==> src/rtl/zelda_pkg.sv <==
// Shared definitions for the levelmap collision path: screen geometry,
// direction codes, mover request record and scheduler state encoding.
package zelda_pkg;

    localparam int SCREEN_W   = 320;
    localparam int SCREEN_H   = 240;
    localparam int MAP_ADDR_W = 17;
    localparam int X_W        = 9;
    localparam int Y_W        = 8;
    localparam int DIR_W      = 3;

    typedef enum logic [DIR_W-1:0] {
        DIR_NO_ACTION = 3'd0,
        DIR_ATTACK    = 3'd1,
        DIR_UP        = 3'd2,
        DIR_DOWN      = 3'd3,
        DIR_LEFT      = 3'd4,
        DIR_RIGHT     = 3'd5
    } dir_e;

    // Position and intent of one mover, captured at arbitration time.
    typedef struct packed {
        logic [X_W-1:0]   x;
        logic [Y_W-1:0]   y;
        logic [DIR_W-1:0] dir;
    } mover_req_t;

    typedef enum logic [1:0] {
        ST_IDLE,
        ST_FETCH,
        ST_DRAIN,
        ST_DONE
    } cms_state_e;

    // Linear levelmap address; the 17-bit product wraps by construction.
    function automatic logic [MAP_ADDR_W-1:0] map_addr(input logic [X_W-1:0] x,
                                                      input logic [Y_W-1:0] y);
        return MAP_ADDR_W'(y) * MAP_ADDR_W'(SCREEN_W) + MAP_ADDR_W'(x);
    endfunction

endpackage

==> src/rtl/collision_corner_gen.sv <==
// Combinational corner generator: displaces a mover's top-left point by one
// move step and selects one of the four box corners, producing the ROM
// address and an off-screen flag.
// Optional feature macro: COLLISION_BOUNDS_CHECK_EN (off-screen detection);
// without it out_of_bounds is tied low and wrapped addresses go to the ROM.
module collision_corner_gen
    import zelda_pkg::*;
#(
    parameter int BOX  = 16,
    parameter int STEP = 1
) (
    input  logic [X_W-1:0]        x,
    input  logic [Y_W-1:0]        y,
    input  logic [DIR_W-1:0]      dir,
    input  logic [1:0]            k,
    output logic [X_W-1:0]        corner_x,
    output logic [Y_W-1:0]        corner_y,
    output logic [MAP_ADDR_W-1:0] rom_addr,
    output logic                  out_of_bounds
);

    logic [X_W-1:0] dx;
    logic [Y_W-1:0] dy;

    // Step offset for the requested direction; non-move codes probe in place.
    always_comb begin
        dx = '0;
        dy = '0;
        case (dir)
            DIR_UP:    dy = Y_W'(-STEP);
            DIR_DOWN:  dy = Y_W'(STEP);
            DIR_LEFT:  dx = X_W'(-STEP);
            DIR_RIGHT: dx = X_W'(STEP);
            default:   ;
        endcase
    end

    // k[0] selects the right edge, k[1] the bottom edge; sums wrap naturally.
    always_comb begin
        corner_x = x + dx + (k[0] ? X_W'(BOX) : '0);
        corner_y = y + dy + (k[1] ? Y_W'(BOX) : '0);
        rom_addr = map_addr(corner_x, corner_y);
`ifdef COLLISION_BOUNDS_CHECK_EN
        out_of_bounds = (corner_x > X_W'(SCREEN_W - 1)) || (corner_y > Y_W'(SCREEN_H - 1));
`else
        out_of_bounds = 1'b0;
`endif
    end

endmodule

==> src/rtl/collision_map_scheduler.sv <==
// Round-robin scheduler sharing one single-port levelmap ROM among N_REQ
// movers. Each served mover gets its four displaced box corners probed and a
// per-mover blocked result with a one-cycle done pulse.
// Optional feature macro: COLLISION_BOUNDS_CHECK_EN (off-screen corners block).
module collision_map_scheduler
    import zelda_pkg::*;
#(
    parameter int N_REQ = 2,
    parameter int BOX   = 16,
    parameter int STEP  = 1
) (
    input  logic                    clock,
    input  logic                    reset,
    input  logic [N_REQ-1:0]        req,
    input  logic [X_W*N_REQ-1:0]    req_x,
    input  logic [Y_W*N_REQ-1:0]    req_y,
    input  logic [DIR_W*N_REQ-1:0]  req_dir,
    output logic [N_REQ-1:0]        done,
    output logic [N_REQ-1:0]        blocked,
    output logic                    busy,
    output logic [MAP_ADDR_W-1:0]   rom_addr,
    input  logic                    rom_q
);

    localparam int IDX_W = (N_REQ > 1) ? $clog2(N_REQ) : 1;

    cms_state_e      state, state_nxt;
    logic [IDX_W-1:0] rr_ptr, win_idx, cur_idx;
    logic             grant;
    mover_req_t       sel_req, cur_req, gen_req;
    logic [1:0]       k, gen_k;
    logic             acc;
    logic             addr_oob;   // off-screen flag of the address on rom_addr
    logic             data_oob;   // same flag, aligned with rom_q
    logic [MAP_ADDR_W-1:0] gen_addr;
    logic             gen_oob;
    // Probe coordinates are only needed for debug visibility.
    logic [X_W+Y_W-1:0] corner_unused;

    // Round-robin pick: first requester strictly after rr_ptr, wrapping.
    always_comb begin
        grant   = 1'b0;
        win_idx = rr_ptr;
        for (int i = 1; i <= N_REQ; i++) begin
            if (!grant && req[IDX_W'((int'(rr_ptr) + i) % N_REQ)]) begin
                grant   = 1'b1;
                win_idx = IDX_W'((int'(rr_ptr) + i) % N_REQ);
            end
        end
    end

    // Slice the winner's fields out of the packed request buses.
    always_comb begin
        sel_req.x   = req_x[win_idx*X_W +: X_W];
        sel_req.y   = req_y[win_idx*Y_W +: Y_W];
        sel_req.dir = req_dir[win_idx*DIR_W +: DIR_W];
    end

    // Corner 0 is generated from live inputs during IDLE so its address is
    // registered on the same edge that latches the request; later corners
    // come from the latched copy one index ahead of k.
    always_comb begin
        gen_req = (state == ST_IDLE) ? sel_req : cur_req;
        gen_k   = (state == ST_IDLE) ? 2'd0 : k + 2'd1;
    end

    collision_corner_gen #(
        .BOX  (BOX),
        .STEP (STEP)
    ) u_corner (
        .x             (gen_req.x),
        .y             (gen_req.y),
        .dir           (gen_req.dir),
        .k             (gen_k),
        .corner_x      (corner_unused[X_W+Y_W-1:Y_W]),
        .corner_y      (corner_unused[Y_W-1:0]),
        .rom_addr      (gen_addr),
        .out_of_bounds (gen_oob)
    );

    // State register; reset aborts any operation in flight.
    always_ff @(posedge clock or negedge reset) begin
        if (!reset) state <= ST_IDLE;
        else        state <= state_nxt;
    end

    // Next-state: IDLE -> FETCH (4 corners) -> DRAIN -> DONE -> IDLE.
    always_comb begin
        state_nxt = state;
        case (state)
            ST_IDLE:  if (grant) state_nxt = ST_FETCH;
            ST_FETCH: if (k == 2'd3) state_nxt = ST_DRAIN;
            ST_DRAIN: state_nxt = ST_DONE;
            ST_DONE:  state_nxt = ST_IDLE;
            default:  state_nxt = ST_IDLE;
        endcase
    end

    assign busy = (state != ST_IDLE);

    // Datapath: latch request, walk corner addresses, fold ROM data into acc,
    // publish the result on the winner's done/blocked bits.
    always_ff @(posedge clock or negedge reset) begin
        if (!reset) begin
            rr_ptr   <= IDX_W'(N_REQ - 1);
            cur_idx  <= '0;
            cur_req  <= '0;
            k        <= '0;
            acc      <= 1'b1;
            addr_oob <= 1'b0;
            data_oob <= 1'b0;
            rom_addr <= '0;
            done     <= '0;
            blocked  <= '0;
        end else begin
            done     <= '0;
            data_oob <= addr_oob;
            case (state)
                ST_IDLE: begin
                    if (grant) begin
                        cur_req  <= sel_req;
                        cur_idx  <= win_idx;
                        rr_ptr   <= win_idx;
                        k        <= 2'd0;
                        rom_addr <= gen_addr;
                        addr_oob <= gen_oob;
                    end
                end
                ST_FETCH: begin
                    if (k != 2'd0) acc <= acc & rom_q & ~data_oob;
                    if (k != 2'd3) begin
                        k        <= k + 2'd1;
                        rom_addr <= gen_addr;
                        addr_oob <= gen_oob;
                    end
                end
                ST_DRAIN: acc <= acc & rom_q & ~data_oob;
                ST_DONE: begin
                    done[cur_idx]    <= 1'b1;
                    blocked[cur_idx] <= ~acc;
                    acc              <= 1'b1;
                end
                default: ;
            endcase
        end
    end

endmodule

==> config.mk <==
export PLATFORM = asap7
export DESIGN_NAME = collision_map_scheduler
export DESIGN_NICKNAME = d
export VERILOG_FILES = /design/src/rtl/zelda_pkg.sv /design/src/rtl/collision_corner_gen.sv /design/src/rtl/collision_map_scheduler.sv
export SDC_FILE = /design/constraint.sdc
export NUM_CORES = 1
export LEC_CHECK = 0
export BUFFER_PORTS_ARGS = -buffer_cell BUFx2_ASAP7_75t_R
export CAP_MARGIN = 5
export CORE_MARGIN = 0.5
export CORE_UTILIZATION = 40
export CORNER = BC
export CTS_BUF_LIST = BUFx16f_ASAP7_75t_R
export CTS_CLUSTER_SIZE = 24
export DETAILED_ROUTE_END_ITERATION = 10
export PLACE_DENSITY = 0.58
export SLEW_MARGIN = 20
export SYNTH_ARGS = -nofsm -noshare
export SYNTH_HDL_FRONTEND = slang
export SYNTH_SLANG_ARGS = --single-unit
==> constraint.sdc <==
# times in ps, capacitances in fF
create_clock -name clock -period 1000 [get_ports clock]
set_clock_uncertainty 10 [all_clocks]
set_input_delay 150 -clock clock [delete_from_list [all_inputs] [get_ports clock]]
set_output_delay 150 -clock clock [all_outputs]
set_load 3 [all_outputs]
==> results of run 1 <==
==> worst min-delay path by stage <==
| stage | to | slack (ps) |
|---|---|---|
| after detailed placement | rom_addr[11] | 30 |
| after floorplan | rom_addr[11] | 27 |
| after global placement | rom_addr[11] | 28 |
| after CTS | rom_addr[11] | 30 |
| after global routing | rom_addr[11] | 31 |
| final | rom_addr[11] | 30 |
==> worst max-delay path: cells and delay by family <==
kind            cells  cell delay [ps]
simple gates        9              218
compound gates      7              148
xor+xnor            2               81
fa+ha+maj           3               80
buf+inv             1               23
==> per-stage QoR <==
stage	setup WS, ps	instances	hold slack, ps	utilization [%]
finish	299	735	30.1	45.7
global route	276	735	31.2	45.7
CTS	298	733	29.8	45.5
detailed placement	265	727	29.6	44.6
global placement	270	727	28.4	44.6
floorplan	323	602	26.9	-
==> layer usage <==
metal  GRT usage, %  up-vias  wire length [um]
M1                -     2005                 -
M2             19.9     2689               558
M3             15.7      202               572
M4             2.12       30                90
M5             1.53        0                24
M6                0        0                 0
M7                0        -                 0
==> placed cells by master (no fill, tap or decap), drive strengths merged, types with 4 or more instances in the layout <==
cell type,Yosys,final
AO32,4,4
INV,51,52
XOR2,16,16
FA,5,5
OAI21,5,5
TIEHI,1,48
AOI21,8,8
NAND2,40,40
NAND3,11,11
DFFASRHQN,48,48
AND4,9,9
NOR3,7,7
AND2,54,54
AND3,23,23
OA211,10,10
NOR2,27,27
OR3,41,41
OR2,9,9
XNOR2,22,22
OA21,37,37
BUF,36,72
AO31,4,4
AO21,52,52
OR4,9,9
AOI211,6,6
==> area by class of cell <==
cell class              count  area share [%]
tie cells                  48            2.70
multi-input cells         419            58.7
clock buffers               5            2.06
inverters                  51            2.94
clock inverters             1          0.0937
well taps                  96            3.60
flip-flops and latches     48            23.4
repair buffers             67            6.54
==> state kept, by name, summed over array words and instances, names as in the netlist <==
name	count
cur_req	20
rom_addr	17
blocked	2
done	2
k	2
state	2
acc	1
cur_idx	1
rr_ptr	1
==> cells by family (layout without fill, tap and decap cells) <==
family                     count (synthesis)  in the layout  share of synthesized area (%)
and+or+nand+nor                          232            232                           31.7
AOI/OAI and AO/OA                        141            141                           23.3
buffers and inverters                     87            124                           7.84
DFF                                       48             48                           26.2
xor gates and xnor gates                  38             38                           8.79
adders and majority gates                  8              8                           2.04
other                                      1             48                         0.0631
==> results.ini, run 1 <==
[final_layout]
fin_area_um2=77.8
fillCellCount=910
regArea_um2=18.2
fin_nets=690
drive_gt1_share_pct=37.2
multi_input_area_um2=45.7
diodes=0
area_growth_pct=12.2

[clock_network]
insertion_delay_ps=34
cts_tree=built
numCtsBuffers=5
clk_pin_slew_worst_paths_ps=8
cts_num_sinks=48
cts-resized-gates=0
htree_num_levels=2
root_buffer=BUFx16f
cts_buffer_depth=2
cts_hold_buf=0
cts_setup_buffers=0

[critical_path]
worst_path_max_delay_cell=XOR2x2
rr_worst_depth=22
reg2reg_slack_ps=347
path_common_cell=AO21x1
crit_path_start_kind=input pin
path_cells=BUFx2 -> XOR2x2 -> OR3x1 -> AND3x1 -> AO21x1 -> AND5x1 -> OA21x2 -> OA21x2 -> AO221x1 -> NOR2x1 -> AND2x2 -> AO21x1 -> XNOR2x2 -> FAx1 -> FAx1 -> AO21x1 -> NOR3x1 -> NAND2x1 -> OR4x2 -> FAx1 -> AND2x2 -> AO21x1
cp-end-kind=flip-flop
slowest_delay_ps=60
endpoint=rom_addr[15]
timing.rr.start=state[1]
criticalPathCategory=input pin to flip-flop
r2r-end=rom_addr[15]
crit_arrival_ps=708
crit_required_ps=1007
startpoint=req[0]
critPathMaxFanout=29

[route]
avgRoutedWirePerCell_um=1.69
drtIter0Drc=107
final_antenna_net_count=0
firstDrtPassIters=3
drc=0
vias=4926
routed_wl_mm=1.25
via_per_inst=6.70

[floorplanning]
start_util_pct=40.8
dieArea_um2=201
fp.dieW_um=14.2
fp.dieH_um=14.2
rows=48
core_area_um2=170
pin_count=67

[timing]
finalSetupViolCount=0
worst_pin_slew_ps=173
hold_viol_final=0
period_minus_slack_ps=701
slew_headroom_pct=45.9
max_freq_mhz=1430
setup_tns_ps=0
period_share_pct=70.1
rsz0062_at_grt=no
drv_slew=0

[placed_design]
gp_congestion=0.542
dpl_cell_area_um2=75.8
port-buffer-count=65
hpwl_um=954

[grt]
track_usage_pct=8.04
grt_pass1_vias=4713
overflow=0
grt_pass1_wl_mm=2.12
grt_max_degree=51

[yosys]
synthFlopType=DFFASRHQNx1
synth_cell_type_count=42
synth.most_common_cell=AND2x2
ys_ff_latch=48
synth_top_area_cell=DFFASRHQNx1
syn_inst=555
synth.area.top_cells=DFFASRHQNx1, AND2x2, AO21x1, OA21x2, OR3x1
yosysWarnings=1
async_reset_ff_share_pct=100
ys_seq_area_share_pct=26.2
syn_area_um2=69.3
syn_area_per_cell_um2=0.125
synth_top_area_share_pct=26.2
ys_top_cells_by_count=AND2x2, AO21x1, INVx1, DFFASRHQNx1, OR3x1

[hold_path]
min_from=rom_addr[11]
hold_path_depth=1
holdCritPathClass=flip-flop to flip-flop

[flow_run]
maxCapViolCount=0

[run_status]
outcome=finished, final reports clean

Power of run 1 is not shown: default switching activity piles up to over one toggle a cycle in this logic, so the estimate is an artifact.
==> inputs of run 2 (changes only) <==
- clock period: 1000 -> 710 ps (I/O delays scaled with it)
==> run 2 against run 1 <==
  * Utilization is 0.23 points higher
  * Via count is 1.6% higher
  * Flip-flop and latch count stayed put
  * First-iteration DRC count is 21% higher
  * Largest cell class unchanged
==> results.ini, run 2 (synthesized netlist as in run 1, its figures left out) <==
[clock_network]
numCtsBuffers=5
root_buffer=BUFx16f
cts-resized-gates=0
cts_num_sinks=48
cts_setup_buffers=0
cts_buffer_depth=2
clk_pin_slew_worst_paths_ps=9
insertion_delay_ps=35
cts_tree=built
cts_hold_buf=0
htree_num_levels=2

[floorplanning]
fp.dieW_um=14.2
pin_count=67
rows=48
start_util_pct=40.8
fp.dieH_um=14.2
core_area_um2=170
dieArea_um2=201

[grt]
grt_max_degree=51
grt_pass1_wl_mm=2.15
overflow=0
track_usage_pct=8.17
grt_pass1_vias=4633

[final_layout]
diodes=0
top_register=cur_req
drive_gt1_share_pct=37.8
largest_register_ffs=20
area_growth_pct=12.8
fin_area_um2=78.2
reg_top3=cur_req: 20 flops, rom_addr: 17 flops
final_cell_mix=BUFx2, AND2x2, AO21x1
final_common_cell=BUFx2
fin_nets=694

[timing]
drv_slew=0
period_minus_slack_ps=626
rsz0062_at_grt=no
finalSetupViolCount=0
slew_headroom_pct=46.0
hold_viol_final=0
setup_tns_ps=0
worst_pin_slew_ps=173
max_freq_mhz=1600
period_share_pct=88.2

[route]
via_per_inst=6.76
final_antenna_net_count=0
routed_wl_mm=1.27
drtIter0Drc=129
vias=5007
avgRoutedWirePerCell_um=1.72
firstDrtPassIters=3
drc=0

[placed_design]
port-buffer-count=65
gp_congestion=0.545
hpwl_um=966
dpl_cell_area_um2=76.4

[critical_path]
critPathMaxFanout=15
cp_top_family=XOR/XNOR gates
path_cells=BUFx2 -> XOR2x2 -> BUFx3 -> OR3x1 -> AND3x1 -> AND3x1 -> AO22x1 -> XNOR2x2 -> XOR2x2 -> FAx1 -> FAx1 -> XOR2x2 -> XOR2x2 -> NAND2x1 -> OR4x2 -> FAx1 -> AND2x2 -> AO21x1
path_common_cell=XOR2x2
worst_path_max_delay_cell=FAx1
crit_path_start_kind=input pin
crit_required_ps=718
cp-end-kind=flip-flop
critPathBufInv=2
crit_arrival_ps=634
criticalPathCategory=input pin to flip-flop
slowest_delay_ps=58

[flow_run]
maxCapViolCount=0

[run_status]
outcome=finished, final reports clean

[hold_path]
holdCritPathClass=flip-flop to flip-flop

[run 2: routing by layer]
metal	wire length (um)	vias up	track usage, %
M1	-	2014	-
M2	564	2772	20.4
M3	599	194	15.6
M4	84	27	2.38
M5	22	0	1.53
M6	0	0	0
M7	0	-	0
[run 2: through the flow]
stage	instances	worst slack, ps	util (%)	hold WS [ps]
6_report	741	83.8	46.0	28.6
5_1_grt	741	65.9	46.0	30.7
4_1_cts	741	84.2	46.0	28.9
3_5_place_dp	733	50.3	44.9	28.7
3_3_place_gp	733	54.0	44.9	28.6
2_1_floorplan	602	76.6	-	26.9
[run 2: worst paths after layout]
| check | start | end | slack [ps] | cells past startpoint |
|---|---|---|---|---|
| max in group asynchronous | reset | rr_ptr | 530 | 1 |
| min | rom_addr[11] | rom_addr[11] | 29 | 1 |
| max reg2reg | state[1] | rom_addr[15] | 87 | 22 |
| min reg2reg | rom_addr[11] | rom_addr[11] | 29 | 1 |
| max | req[0] | rom_addr[15] | 84 | 18 |
| min in group asynchronous | reset | done[1] | 95 | 1 |
[run 2: cell type report]
type | instances | area (um^2)
Inverter | 51 | 2.29
Clock buffer | 5 | 1.60
Tap cell | 96 | 2.80
Timing Repair Buffer | 71 | 5.32
Multi-Input combinational cell | 419 | 45.7
Clock inverter | 3 | 0.233
Fill cell | 941 | 91.9
Sequential cell | 48 | 18.2
Tie cell | 48 | 2.10
Power of run 2 is left out for the same reason.
==> inputs of run 3 (changes only) <==
- CORE_UTILIZATION: 40 -> 30
- PLACE_DENSITY: 0.58 -> 0.47
==> run 3 against run 2 <==
  * Hold slack better by 0.82 ps
  * Wire length rose by 7.0%
  * Via count is 1.1% lower
  * Global-route usage shrank 1.8 points
  * Flip-flop and latch count did not move
  * Worst setup slack better by 5.7 ps
  * First-iteration DRC count decreased by 3.1%
  * Critical path depth did not move
  * Critical endpoint unchanged
==> results.ini, run 3 (synthesized netlist as in run 1, its figures left out) <==
[critical_path]
cp-end-kind=flip-flop
critPathBufInv=2
path_cells=BUFx2 -> XNOR2x2 -> BUFx3 -> OR3x1 -> NAND3x1 -> OR5x1 -> AO31x2 -> XNOR2x2 -> XOR2x2 -> FAx1 -> FAx1 -> XOR2x2 -> XOR2x2 -> NAND2x1 -> OR4x2 -> FAx1 -> AND2x2 -> AO21x1
criticalPathCategory=input pin to flip-flop
crit_arrival_ps=630
worst_path_max_delay_cell=FAx1
critPathMaxFanout=16
crit_path_start_kind=input pin
slowest_delay_ps=59
crit_required_ps=719
cp_top_family=XOR/XNOR gates

[final_layout]
diodes=0
drive_gt1_share_pct=38.0
final_common_cell=BUFx2
fin_nets=696
reg_top3=cur_req: 20 flops, rom_addr: 17 flops
largest_register_ffs=20
top_register=cur_req
final_cell_mix=BUFx2, AND2x2, AO21x1
area_growth_pct=13.6

[clock_network]
cts_hold_buf=0
cts_tree=built
numCtsBuffers=5
cts_buffer_depth=2
cts_num_sinks=48
cts-resized-gates=0
htree_num_levels=2
cts_setup_buffers=0
insertion_delay_ps=34
clk_pin_slew_worst_paths_ps=10
root_buffer=BUFx16f

[route]
final_antenna_net_count=0
route.m3.wl_um=637
drc=0
wl_m4_um=74
routed_wl_mm=1.36
wl_m2_um=620
via_per_inst=6.53
firstDrtPassIters=4
drtIter0Drc=125
vias=4953
avgRoutedWirePerCell_um=1.79

[timing]
worst_pin_slew_ps=176
drv_slew=0
period_share_pct=87.4
period_minus_slack_ps=620
rsz0062_at_grt=no
hold_viol_final=0
finalSetupViolCount=0
setup_tns_ps=0
slew_headroom_pct=45.1
max_freq_mhz=1610

[flow_run]
maxCapViolCount=0

[placed_design]
hpwl_mm=1.04
port-buffer-count=65
gp_congestion=0.529

[floorplanning]
core_area_um2=229
pin_count=67
fp.dieW_um=16.2
rows=56
dieArea_um2=262
start_util_pct=30.3
fp.dieH_um=16.2

[run_status]
outcome=finished, final reports clean

[grt]
overflow=0
grt_pass1_vias=4663
track_usage_pct=6.40
grt_max_degree=51
grt_pass1_wl_mm=2.22

[hold_path]
holdCritPathClass=flip-flop to flip-flop

-- run 3: changes by cell type in the layout (fill, tap and decap cells not counted), sizes merged --
| cell | change |
|---|---|
| BUF | +2 |
-- run 3: cell type report --
class	instances	area, um^2
inverters	51	2.29
repair buffers	73	5.44
clock inverters	3	0.233
fillers	1182	150
clock buffers	5	1.60
tie cells	48	2.10
flip-flops and latches	48	18.2
multi-input cells	419	45.7
well taps	112	3.27
-- run 3: path summary, 6_finish.rpt --
check                               end  depth (start not counted)         start  slack, ps
setup / recovery           rom_addr[15]                         18        req[0]         90
hold / removal             rom_addr[11]                          1  rom_addr[11]         29
setup reg to reg           rom_addr[15]                         22      state[1]         91
hold reg to reg            rom_addr[11]                          1  rom_addr[11]         29
max in group asynchronous        rr_ptr                          1         reset        525
min in group asynchronous       done[1]                          1         reset         89
-- run 3: routing by layer --
metal	track usage, %	part of all wire, %
M7	0	0
M6	0	0
M5	1.22	2.0
M4	1.56	5.4
M3	12.5	47
M2	15.9	46
-- run 3: stage by stage --
| stage | instances | area, um^2 | hold WS [ps] | setup WS (ps) | util, % |
|---|---|---|---|---|---|
| global placement | 751 | 76.9 | 28.6 | 62.2 | 33.7 |
| global route | 759 | 78.8 | 31.6 | 63.2 | 34.5 |
| CTS | 759 | 78.8 | 29.4 | 89.1 | 34.5 |
| finish | 759 | 78.8 | 29.4 | 89.5 | 34.5 |
| detailed placement | 751 | 76.9 | 29.2 | 55.6 | 33.7 |
| floorplan | 602 | 71.4 | 26.9 | 76.6 | - |
Power of run 3 is left out for the same reason.
